[src/rtl/song_sequencer_pkg.sv]
// Shared definitions for the song sequencer: state codes, datapath widths,
// song identifiers and the tempo clamp used when a song is loaded.
package song_sequencer_pkg;

  localparam int unsigned TEMPO_W = 26;
  localparam int unsigned ADDR_W  = 7;
  localparam int unsigned CNT_W   = 3;

  localparam logic SONG_0 = 1'b0;
  localparam logic SONG_1 = 1'b1;

  // Shortest beat period the divider can produce
  localparam logic [TEMPO_W-1:0] MIN_TEMPO = 26'd2;

  typedef enum logic [2:0] {
    StIdle    = 3'd0,
    StLoad    = 3'd1,
    StCountIn = 3'd2,
    StPlay    = 3'd3,
    StPause   = 3'd4,
    StDone    = 3'd5
  } state_e;

  function automatic logic [TEMPO_W-1:0] clamp_tempo(input logic [TEMPO_W-1:0] tempo);
    return (tempo < MIN_TEMPO) ? MIN_TEMPO : tempo;
  endfunction

endpackage

[src/rtl/song_sequencer_beat_divider.sv]
// Beat period divider: counts 0..period-1 while enabled, holds otherwise,
// and flags the wrap cycle with a combinational strobe.
module song_sequencer_beat_divider
  import song_sequencer_pkg::*;
(
  input  logic               i_clk,
  input  logic               i_reset,
  input  logic               i_clear,
  input  logic               i_enable,
  input  logic [TEMPO_W-1:0] i_period,
  output logic               o_strobe
);

  logic [TEMPO_W-1:0] r_count;
  logic               w_wrap;

  // >= rather than == so a stray count above the period still wraps
  assign w_wrap   = (r_count >= (i_period - TEMPO_W'(1)));
  assign o_strobe = i_enable && !i_clear && w_wrap;

  // Counter: clear wins over enable
  always_ff @(posedge i_clk) begin
    if (i_reset || i_clear) begin
      r_count <= '0;
    end else if (i_enable) begin
      r_count <= w_wrap ? '0 : r_count + TEMPO_W'(1);
    end
  end

endmodule

[src/rtl/song_sequencer.sv]
// Song sequencer: selects the song, holds the score loader in reset while
// idle, runs a count-in and then paces the score with one beat_en per beat.
module song_sequencer
  import song_sequencer_pkg::*;
#(
  parameter logic [ADDR_W-1:0] LEN0     = 7'd96,
  parameter logic [ADDR_W-1:0] LEN1     = 7'd64,
  parameter logic [CNT_W-1:0]  COUNT_IN = 3'd4
) (
  input  logic               i_clk,
  input  logic               i_reset,
  input  logic               i_start,
  input  logic               i_pause_toggle,
  input  logic               i_song_sel,
  input  logic [TEMPO_W-1:0] i_tempo,
  output logic               o_score_reset,
  output logic               o_song_id,
  output logic               o_beat_en,
  output logic               o_count_in_beat,
  output logic [CNT_W-1:0]   o_beats_left,
  output logic [ADDR_W-1:0]  o_beat_index,
  output logic [2:0]         o_state,
  output logic               o_song_done
);

  state_e              r_state;
  state_e              w_state_next;
  logic                r_song_id;
  logic [TEMPO_W-1:0]  r_tempo_eff;
  logic [ADDR_W-1:0]   r_len;
  logic [CNT_W-1:0]    r_beats_left;
  logic [ADDR_W-1:0]   r_beat_index;
  logic                r_beat_en;
  logic                r_count_in_beat;
  logic                w_strobe;
  logic                w_div_enable;
  logic                w_div_clear;
  logic                w_last_count;
  logic                w_last_beat;

  assign w_div_enable = (r_state == StCountIn) || (r_state == StPlay);
  assign w_div_clear  = (r_state == StLoad);
  assign w_last_count = (r_beats_left == CNT_W'(1));
  assign w_last_beat  = (r_beat_index == (r_len - ADDR_W'(1)));

  song_sequencer_beat_divider u_beat_divider (
    .i_clk    (i_clk),
    .i_reset  (i_reset),
    .i_clear  (w_div_clear),
    .i_enable (w_div_enable),
    .i_period (r_tempo_eff),
    .o_strobe (w_strobe)
  );

  // FSM state register
  always_ff @(posedge i_clk) begin
    if (i_reset) begin
      r_state <= StIdle;
    end else begin
      r_state <= w_state_next;
    end
  end

  // FSM next state: start beats everything, final beat beats pause
  always_comb begin
    w_state_next = r_state;
    unique case (r_state)
      StIdle: begin
        if (i_start) w_state_next = StLoad;
      end
      StLoad: begin
        if (i_start)               w_state_next = StLoad;
        else if (COUNT_IN != '0)   w_state_next = StCountIn;
        else                       w_state_next = StPlay;
      end
      StCountIn: begin
        if (i_start)                       w_state_next = StLoad;
        else if (w_strobe && w_last_count) w_state_next = StPlay;
      end
      StPlay: begin
        if (i_start)                      w_state_next = StLoad;
        else if (w_strobe && w_last_beat) w_state_next = StDone;
        else if (i_pause_toggle)          w_state_next = StPause;
      end
      StPause: begin
        if (i_start)             w_state_next = StLoad;
        else if (i_pause_toggle) w_state_next = StPlay;
      end
      StDone: begin
        if (i_start) w_state_next = StLoad;
      end
      default: w_state_next = StIdle;
    endcase
  end

  // FSM outputs decoded from the state register only
  always_comb begin
    o_score_reset = 1'b0;
    o_song_done   = 1'b0;
    unique case (r_state)
      StIdle, StLoad: o_score_reset = 1'b1;
      StDone:         o_song_done   = 1'b1;
      default:        ;
    endcase
  end

  // Song latch, load-time setup, count-in and beat counters, beat pulses
  always_ff @(posedge i_clk) begin
    if (i_reset) begin
      r_song_id       <= 1'b0;
      r_tempo_eff     <= MIN_TEMPO;
      r_len           <= LEN0;
      r_beats_left    <= '0;
      r_beat_index    <= '0;
      r_beat_en       <= 1'b0;
      r_count_in_beat <= 1'b0;
    end else begin
      r_beat_en       <= 1'b0;
      r_count_in_beat <= 1'b0;
      // Entering LOAD only ever happens on an accepted start
      if (w_state_next == StLoad) r_song_id <= i_song_sel;
      unique case (r_state)
        StLoad: begin
          r_tempo_eff  <= clamp_tempo(i_tempo);
          r_len        <= (r_song_id == SONG_0) ? LEN0 : LEN1;
          r_beat_index <= '0;
          r_beats_left <= COUNT_IN;
        end
        StCountIn: begin
          if (w_strobe && !i_start) begin
            r_count_in_beat <= 1'b1;
            r_beats_left    <= r_beats_left - CNT_W'(1);
          end
        end
        StPlay: begin
          if (w_strobe && !i_start) begin
            r_beat_en    <= 1'b1;
            r_beat_index <= r_beat_index + ADDR_W'(1);
          end
        end
        default: ;
      endcase
    end
  end

  assign o_song_id       = r_song_id;
  assign o_beat_en       = r_beat_en;
  assign o_count_in_beat = r_count_in_beat;
  assign o_beats_left    = r_beats_left;
  assign o_beat_index    = r_beat_index;
  assign o_state         = r_state;

endmodule

[config.mk]
export PLATFORM = ihp-sg13g2
export DESIGN_NAME = song_sequencer
export DESIGN_NICKNAME = d
export VERILOG_FILES = /design/src/rtl/song_sequencer_pkg.sv /design/src/rtl/song_sequencer_beat_divider.sv /design/src/rtl/song_sequencer.sv
export SDC_FILE = /design/constraint.sdc
export NUM_CORES = 1
export LEC_CHECK = 0
export BUFFER_PORTS_ARGS = -buffer_cell sg13g2_buf_2
export CAP_MARGIN = 40
export CORE_ASPECT_RATIO = 0.8
export CORE_UTILIZATION = 30
export CTS_CLUSTER_SIZE = 7
export DETAILED_ROUTE_END_ITERATION = 10
export PLACE_DENSITY = 0.45
export RECOVER_POWER = 50
export SLEW_MARGIN = 20
export SYNTH_ARGS = -nofsm -noshare
export SYNTH_HDL_FRONTEND = slang
export SYNTH_SLANG_ARGS = --single-unit
[constraint.sdc]
create_clock -name i_clk -period 2.78 [get_ports i_clk]
set_clock_uncertainty 0.05 [all_clocks]
set_input_delay 0 -clock i_clk [delete_from_list [all_inputs] [get_ports i_clk]]
set_output_delay 0 -clock i_clk [all_outputs]
set_load 0.03 [all_outputs]
==> results of run 1 <==
metal layers:
| metal | global-route usage | vias up |
|---|---|---|
| Metal5 | 0 | - |
| Metal4 | 0.00345 | 0 |
| Metal3 | 0.109 | 68 |
| Metal2 | 0.137 | 2034 |
| Metal1 | - | 2429 |
where the power goes:
group          internal [mW]  switching, mW
Sequential              1.37         0.0228
Combinational         0.0958          0.130
Clock                  0.873          0.378
Total                   2.34          0.531
through the flow:
| step | power (mW) | area (um2) |
|---|---|---|
| floorplan | 1.56 | 9340 |
| global placement | 1.60 | 9440 |
| detailed placement | 1.60 | 9440 |
| CTS | 2.90 | 10700 |
| global route | 2.97 | 10700 |
| finish | 2.87 | 10700 |
synth_stat cells (14+ instances only):
cell,count
nand2_1,99
dfrbpq_1,69
a21oi_1,53
nor2_1,41
o21ai_1,39
buf_1,30
inv_1,30
nor3_1,23
xnor2_1,23
nor2_2,21
nor4_1,18
a22oi_1,16
buf_2,15
nand3_1,15
and2_1,14
worst min-delay path, stage by stage:
cell and delay [ns]:
buf_2 0.07, nor2_1 0.09, nand2_1 0.06, nor3_1 0.04, o21ai_1 0.09
registers in the layout, indices dropped and copies added, names as in the netlist:
register                flops
o_beat_index                7
o_song_id                   1
o_beat_en                   1
o_beats_left                3
o_count_in_beat             1
r_len                       1
o_state                     3
u_beat_divider.r_count     26
r_tempo_eff                26
final cells by class:
type	instances	area (um2)	share of cell area
inverters	30	163	0.0152
tie cells	69	501	0.0468
repair buffers	115	1160	0.109
clock buffers	17	749	0.0700
multi-input cells	472	4690	0.438
clock inverters	11	59.9	0.00559
flip-flops and latches	69	3380	0.316
repair_timing:
| item | 4_1_cts | 5_1_grt |
|---|---|---|
| hold buffers | 30 | 0 |
| hold endpoints to repair | 35 | 0 |
| endpoints found under the setup margin | 0 | 0 |
worst max-delay path by stage:
stage	from	to	slack [ns]	cells past startpoint
5_1_grt	o_state[1]	u_beat_divider.r_count[22]	0.03	11
6_report	r_tempo_eff[0]	u_beat_divider.r_count[21]	0.29	12
4_1_cts	r_tempo_eff[9]	u_beat_divider.r_count[13]	0.26	12
3_5_place_dp	r_tempo_eff[9]	u_beat_divider.r_count[12]	0.27	12
2_1_floorplan	r_tempo_eff[0]	o_beat_index[2]	0.65	14
3_3_place_gp	o_state[1]	u_beat_divider.r_count[25]	0.33	10
cells by family (layout without fill, tap and decap cells):
kind of cell / after synthesis / in the layout / synth area share
AO/OA/AOI/OAI: 120 / 120 / 0.133
XOR/XNOR: 33 / 33 / 0.0541
buffers and inverters: 87 / 173 / 0.0871
flip-flops: 69 / 69 / 0.382
multiplexers: 8 / 8 / 0.0164
other: 1 / 69 / 0.000820
AND/OR/NAND/NOR: 311 / 311 / 0.326
==> impl_metrics.py, run 1 <==
metrics = {
    "timing": {
        "finalCritPeriodShare": 0.895,
        "layout_min_cycle_time_ns": 2.49,
        "final-hold-violation-count": 0,
        "worstMarginPinSlew_ns": 0.385,
        "max_freq_mhz": 402,
        "whs_ns": 0.0574,
        "fin_tns_setup_ns": 0,
        "slew_viol_final": 0,
        "drv_fanout": 1,
        "rsz0062_at_grt": "false",
        "setup_viol": 0,
        "max-slew-margin-rel": 0.847,
        "timing.final.ws_setup_ns": 0.291,
    },
    "drt": {
        "wl_per_cell_um": 24.4,
        "first_pass_iters": 4,
        "detailroute.via_count": 4531,
        "wl_metal2_um": 9410,
        "final_antenna_net_count": 0,
        "viasPerCell": 5.79,
        "wl_metal4_um": 495,
        "drc_errors": 0,
        "first_iter_violations": 281,
        "routed_wl_um": 19100,
        "top_layer_used": "Metal4",
        "metal3WireLength_um": 9210,
    },
    "die": {
        "io_pins": 49,
        "core_um2": 29000,
        "die_h_um": 189,
        "die_x_um": 227,
        "start_util": 0.306,
        "nWellTaps": 0,
        "std_cell_rows": 40,
        "dieArea_um2": 42800,
    },
    "yosys": {
        "ys_types": 34,
        "ys_seq_elements": 69,
        "synth_top_area_frac": 0.382,
        "synth_cells": 629,
        "syn_avg_cell_area_um2": 14.1,
        "synth_warnings": 1,
        "synth_area_um2": 8850,
        "ys.flop_type": "dfrbpq_1",
        "synth_top_area_cell": "dfrbpq_1",
        "synthTopCellsByArea": "dfrbpq_1 (38%), nand2_1 (8.1%), a21oi_1 (5.4%), o21ai_1 (4.0%), xnor2_1 (3.8%)",
        "ys_seq_area_frac": 0.382,
    },
    "critical_path": {
        "worstPathRequired_ns": 2.90,
        "max_stage_delay_ns": 0.30,
        "worst_ep_arrival_time_ns": 2.61,
        "regToRegEndpoint": "u_beat_divider.r_count[21]",
        "cpLargestDelayFamily": "simple AND/OR/NAND/NOR gates",
        "cp_slowest_cell": "or4_1",
        "path_cells": "or4_1 > nor2_2 > nand4_1 > o21ai_1 > a21oi_1 > or4_1 > nor4_2 > a221oi_1 > o21ai_1 > buf_1 > buf_2 > nor2_2",
        "worst-setup-path-type": "register to register",
        "worst-path-buf-inv": 2,
        "cp-end-kind": "register",
        "worst_setup_path_start_kind": "register",
        "critPathMaxFanout": 8,
        "critical_path.reg2reg.startpoint": "r_tempo_eff[0]",
        "rrSetupSlack_ns": 0.29,
        "reg2reg_depth": 12,
    },
    "clock_tree": {
        "root_buffer": "buf_8",
        "cts_resized": 0,
        "clock_path_buffers": 2,
        "numCtsBuffers": 17,
        "cts_sinks": 69,
        "cts_setup_buffers": 0,
        "cts-htree-levels": 4,
        "clk_latency_ns": 0.30,
        "path_clk_slew_ns": 0.03,
        "cts_tree": "done",
    },
    "global_route": {
        "globalRouteTotalUtil": 0.0617,
        "grt_max_degree": 17,
        "antenna_found_initial": 0,
        "grt_pass1_vias": 4752,
        "gr-total-overflow": 0,
        "grt_pass1_wl_um": 30700,
    },
    "finish": {
        "area_delta_synth_final_pct": 21.0,
        "layout_commonest_cell": "nand2_1",
        "n_fill_cell": 1886,
        "drive_gt1_frac": 0.0971,
        "finalCoreUtilization": 0.370,
        "n_antenna_cell": 0,
        "final_cells": 783,
        "final_nets": 805,
        "layout_common_cells": "nand2_1 (99), dfrbpq_1 (69), tiehi (69)",
    },
    "place": {
        "dpl.cell_count": 725,
        "dpl.hpwl_um": 14900,
        "port_buffers": 48,
        "dp_slack_ns": 0.275,
        "gp_congestion": 0.514,
    },
    "power_and_ir_drop": {
        "leakagePower_nw": 1190,
        "vdd_drop_max_uv": 8130,
        "cellPowerDensity_nw_per_um2": 268,
    },
    "worst_hold_path": {
        "hold-path-endpoint": "o_beat_index[5]",
        "holdCritPathClass": "input port to register",
        "whs_path_depth": 5,
        "hold_start": "i_start",
    },
    "job": {
        "cap_violations": 0,
    },
    "status": {
        "status": "finished with violations",
        "violations": "max-fanout violations",
    },
}
(Power assumes the default switching activity.)
==> run 2: changes to the inputs <==
CELL_PAD_IN_SITES_DETAIL_PLACEMENT = 1   (was unset)
CELL_PAD_IN_SITES_GLOBAL_PLACEMENT = 1   (was unset)
PLACE_DENSITY = 0.55   (was 0.45)
==> impl_metrics.py, run 2 (same netlist as run 1, synthesis figures left out) <==
metrics = {
    "status": {
        "violations": "max-fanout violations",
        "status": "finished with violations",
    },
    "drt": {
        "wl_metal2_um": 10900,
        "metal3WireLength_um": 9410,
        "final_antenna_net_count": 0,
        "first_pass_iters": 4,
        "detailroute.via_count": 4588,
        "drc_errors": 0,
        "viasPerCell": 5.82,
        "first_iter_violations": 208,
        "routed_wl_um": 20700,
        "wl_metal4_um": 396,
        "wl_per_cell_um": 26.3,
    },
    "place": {
        "dp_slack_ns": 0.235,
        "gp_congestion": 0.523,
        "port_buffers": 48,
        "dpl.hpwl_um": 16300,
    },
    "job": {
        "cap_violations": 0,
    },
    "die": {
        "die_h_um": 189,
        "nWellTaps": 0,
        "die_x_um": 227,
        "std_cell_rows": 40,
        "io_pins": 49,
        "dieArea_um2": 42800,
        "core_um2": 29000,
        "start_util": 0.306,
    },
    "clock_tree": {
        "cts_setup_buffers": 0,
        "root_buffer": "buf_8",
        "numCtsBuffers": 17,
        "path_clk_slew_ns": 0.03,
        "clock_path_buffers": 2,
        "cts-htree-levels": 4,
        "cts_sinks": 69,
        "clk_latency_ns": 0.30,
        "cts_tree": "done",
    },
    "critical_path": {
        "critPathLaunch": "r_tempo_eff[5]",
        "max_stage_delay_ns": 0.32,
        "worst_ep_arrival_time_ns": 2.67,
        "critPathMaxFanout": 8,
        "cpLargestDelayFamily": "simple AND/OR/NAND/NOR gates",
        "critical_path.reg2reg.startpoint": "r_tempo_eff[5]",
        "cp-end-kind": "register",
        "path_cells": "nor4_1 > nand3_1 > buf_1 > o21ai_1 > a21oi_1 > nand2b_1 > nor3_1 > nand3b_1 > a221oi_1 > buf_2 > buf_8 > buf_2 > or4_1 > and3_1",
        "worstPathRequired_ns": 2.91,
        "worst_setup_path_start_kind": "register",
        "cp_slowest_cell": "nor4_1",
        "worst-path-buf-inv": 4,
        "cp_common_cell": "buf_2",
        "worst-setup-path-type": "register to register",
    },
    "finish": {
        "drive_gt1_frac": 0.100,
        "area_delta_synth_final_pct": 21.8,
        "layout_common_cells": "nand2_1 (99), dfrbpq_1 (69), tiehi (69)",
        "n_fill_cell": 2112,
        "n_antenna_cell": 0,
        "final_nets": 810,
        "finalCoreUtilization": 0.372,
        "layout_commonest_cell": "nand2_1",
    },
    "global_route": {
        "grt_pass1_vias": 5039,
        "grt_max_degree": 17,
        "globalRouteTotalUtil": 0.0672,
        "gr-total-overflow": 0,
        "grt_pass1_wl_um": 33400,
        "antenna_found_initial": 0,
    },
    "timing": {
        "slew_viol_final": 0,
        "rsz0062_at_grt": "false",
        "worstMarginPinSlew_ns": 0.404,
        "setup_viol": 0,
        "layout_min_cycle_time_ns": 2.53,
        "timing.final.ws_setup_ns": 0.245,
        "final-hold-violation-count": 0,
        "fin_tns_setup_ns": 0,
        "max_freq_mhz": 395,
        "whs_ns": 0.0426,
        "max-slew-margin-rel": 0.839,
        "finalCritPeriodShare": 0.912,
        "drv_fanout": 1,
    },
    "power_and_ir_drop": {
        "vdd_drop_max_uv": 5940,
        "cellPowerDensity_nw_per_um2": 267,
        "leakagePower_nw": 1120,
    },
    "worst_hold_path": {
        "holdCritPathClass": "input port to register",
        "hold_start": "i_start",
    },
}
## run 2: cell count changes in the layout (fill, tap and decap cells not counted), sizes merged
cell	delta
dlygate4sd3	+1
buf	+4
## run 2: through the flow
step | area [um2] | cells | total power [mW]
finish | 10800 | 788 | 2.88
global route | 10800 | 788 | 2.99
CTS | 10800 | 788 | 2.92
detailed placement | 9500 | 729 | 1.61
global placement | 9500 | 729 | 1.61
floorplan | 9340 | 697 | 1.56
## run 2: cell type report
| type | count | area (um2) | area share |
|---|---|---|---|
| inverter | 30 | 163 | 0.0151 |
| clock buffer | 17 | 749 | 0.0695 |
| timing repair buffer | 120 | 1240 | 0.115 |
| sequential | 69 | 3380 | 0.314 |
| tie | 69 | 501 | 0.0465 |
| multi-input combinational | 472 | 4690 | 0.435 |
| clock inverter | 11 | 59.9 | 0.00555 |
## run 2: path summary, 6_finish.rpt
path	to	slack (ns)	cells after the start
setup / recovery	o_beats_left[1]	0.25	14
hold / removal	o_song_id	0.04	4
setup reg to reg	o_beats_left[1]	0.25	14
hold reg to reg	o_song_id	0.29	2
## run 2: routing by layer
metal   vias to the layer above  GRT usage  share of wire
Metal1                     2437          -              -
Metal2                     2099      0.161           0.53
Metal5                        -          0              0
Metal4                        0    0.00284          0.019
Metal3                       52      0.110           0.45
## run 2: power breakdown
part,internal [mW],switching (mW)
sequential,1.37,0.0210
clock,0.873,0.380
combinational,0.0990,0.137
total,2.34,0.538
## run 2: worst reg2reg max path: stages (launching register included)
cell and delay (ns):
dfrbpq_1 0.22, nor4_1 0.32, nand3_1 0.26, buf_1 0.17, o21ai_1 0.12, a21oi_1 0.09, nand2b_1 0.10, nor3_1 0.12
nand3b_1 0.12, a221oi_1 0.24, buf_2 0.18, buf_8 0.10, buf_2 0.11, or4_1 0.10, and3_1 0.11
## run 2: repair_timing
item                                    in CTS  in global routing
endpoints found under the hold margin       29                  0
resized for setup                            0                  0
hold buffers                                31                  0
endpoints found under the setup margin       0                  1
==> run 3: changes to the inputs <==
SLEW_MARGIN = 30   (was 20)
clock period = 2.35 ns   (was 2.78 ns; I/O delays follow)
==> impl_metrics.py, run 3 (same netlist as run 1, synthesis figures left out) <==
metrics = {
    "worst_hold_path": {
        "holdCritPathClass": "input port to register",
        "whs_path_depth": 4,
    },
    "global_route": {
        "grt_max_degree": 17,
        "globalRouteTotalUtil": 0.0675,
        "gr-total-overflow": 0,
        "antenna_found_initial": 0,
        "grt_pass1_vias": 5172,
        "grt_pass1_wl_um": 33600,
    },
    "clock_tree": {
        "cts_sinks": 69,
        "cts-htree-levels": 4,
        "numCtsBuffers": 17,
        "cts_tree": "done",
        "path_clk_slew_ns": 0.03,
        "clock_path_buffers": 2,
        "clk_latency_ns": 0.30,
        "root_buffer": "buf_8",
    },
    "die": {
        "nWellTaps": 0,
        "start_util": 0.306,
        "die_h_um": 189,
        "io_pins": 49,
        "std_cell_rows": 40,
        "dieArea_um2": 42800,
        "core_um2": 29000,
        "die_x_um": 227,
    },
    "critical_path": {
        "worst-path-buf-inv": 5,
        "critical_path.reg2reg.startpoint": "r_tempo_eff[0]",
        "rrSetupSlack_ns": 0.04,
        "cpLargestDelayFamily": "simple AND/OR/NAND/NOR gates",
        "max_stage_delay_ns": 0.29,
        "cp-end-kind": "register",
        "cp_slowest_cell": "or4_1",
        "worstPathRequired_ns": 2.48,
        "worst-setup-path-type": "register to register",
        "critPathLaunch": "r_tempo_eff[0]",
        "regToRegEndpoint": "u_beat_divider.r_count[11]",
        "reg2reg_depth": 15,
        "critPathMaxFanout": 8,
        "path_cells": "or4_1 > nor2_2 > nand4_1 > buf_2 > buf_8 > or3_1 > nor3_2 > or4_1 > nor2_1 > a221oi_1 > buf_8 > o21ai_1 > buf_2 > buf_8 > nor2_2",
        "crit_end": "u_beat_divider.r_count[11]",
        "worst_setup_path_start_kind": "register",
        "cp_common_cell": "buf_8",
        "cp.depth": 15,
        "worst_ep_arrival_time_ns": 2.44,
    },
    "finish": {
        "final_cells": 829,
        "n_fill_cell": 2116,
        "layout_commonest_cell": "nand2_1",
        "n_antenna_cell": 0,
        "layout_common_cells": "nand2_1 (99), buf_1 (84), tiehi (69)",
        "fin_area_um2": 11300,
        "finalCoreUtilization": 0.392,
        "drive_gt1_frac": 0.129,
        "area_delta_synth_final_pct": 28.2,
        "final_nets": 851,
    },
    "status": {
        "violations": "max-fanout violations",
        "status": "finished with violations",
    },
    "drt": {
        "wl_per_cell_um": 25.3,
        "routed_wl_um": 21000,
        "final_antenna_net_count": 0,
        "wl_metal2_um": 11200,
        "detailroute.via_count": 4694,
        "viasPerCell": 5.66,
        "wl_metal4_um": 148,
        "metal3WireLength_um": 9590,
        "first_iter_violations": 232,
        "drc_errors": 0,
        "first_pass_iters": 4,
    },
    "timing": {
        "drv_fanout": 1,
        "whs_ns": 0.0320,
        "max_freq_mhz": 433,
        "rsz0062_at_grt": "true",
        "worstMarginPinSlew_ns": 0.326,
        "max-slew-margin-rel": 0.870,
        "final-hold-violation-count": 0,
        "layout_min_cycle_time_ns": 2.31,
        "setup_viol": 0,
        "finalCritPeriodShare": 0.983,
        "slew_viol_final": 0,
    },
    "place": {
        "port_buffers": 48,
        "gp_congestion": 0.519,
        "place_area_um2": 9770,
        "dpl.hpwl_um": 16400,
        "dpl.cell_count": 756,
    },
    "job": {
        "cap_violations": 0,
    },
    "power_and_ir_drop": {
        "leakagePower_nw": 1090,
        "cellPowerDensity_nw_per_um2": 303,
        "vdd_drop_max_uv": 5740,
    },
}
## run 3: cell types whose count changed in the layout (fill, tap and decap cells not counted), sizes merged
| cell | previous run | this run |
|---|---|---|
| buf | 106 | 149 |
| dlygate4sd3 | 31 | 29 |
## run 3: how the worst min path moves through the flow
stage / endpoint / startpoint / slack [ns]
finish: o_song_id / i_start / 0.03
floorplan: r_tempo_eff[1] / i_tempo[1] / 0.05
detailed placement: o_song_id / i_song_sel / 0.14
global placement: o_song_id / i_song_sel / 0.13
CTS: o_song_id / i_start / 0.01
global route: o_song_id / i_start / 0.05
## run 3: layout make-up
cell class / instances / area [um2] / area share
clock buffers: 17 / 749 / 0.0661
flip-flops and latches: 69 / 3380 / 0.298
clock inverters: 11 / 59.9 / 0.00528
multi-input cells: 472 / 4790 / 0.422
repair buffers: 161 / 1700 / 0.150
tie cells: 69 / 501 / 0.0442
inverters: 30 / 163 / 0.0144
## run 3: tightest hold or removal path, stage by stage
cell and delay [ns]:
buf_2 0.07, buf_1 0.15, nand3_1 0.08, a21oi_1 0.05
## run 3: stage by stage
step	setup slack [ns]	setup TNS [ns]	power [mW]
3_3_place_gp	-0.0593	-0.826	1.92
5_1_grt	-0.132	-2.68	3.57
4_1_cts	0.00000311	0	3.46
2_1_floorplan	0.216	0	1.84
6_report	0.0405	0	3.44
3_5_place_dp	-0.0770	-1.04	1.93
## run 3: metal layers
| metal | GRT usage | vias to the layer above | part of all wire |
|---|---|---|---|
| Metal5 | 0 | - | 0 |
| Metal4 | 0 | 0 | 0.0071 |
| Metal1 | - | 2535 | - |
| Metal3 | 0.113 | 36 | 0.46 |
| Metal2 | 0.162 | 2123 | 0.54 |
## run 3: repair_timing
item | CTS | global route
setup endpoints to repair | 20 | 41
hold buffers | 29 | 0
cloned | 0 | 0
gates resized for setup | 5 | 21
hold endpoints to repair | 34 | 0
setup buffers | 3 | 14
pin swaps | 8 | 20
## run 3: power by group
group          switching, mW  internal (mW)
clock network          0.444           1.03
logic                  0.180          0.143
registers             0.0168           1.62
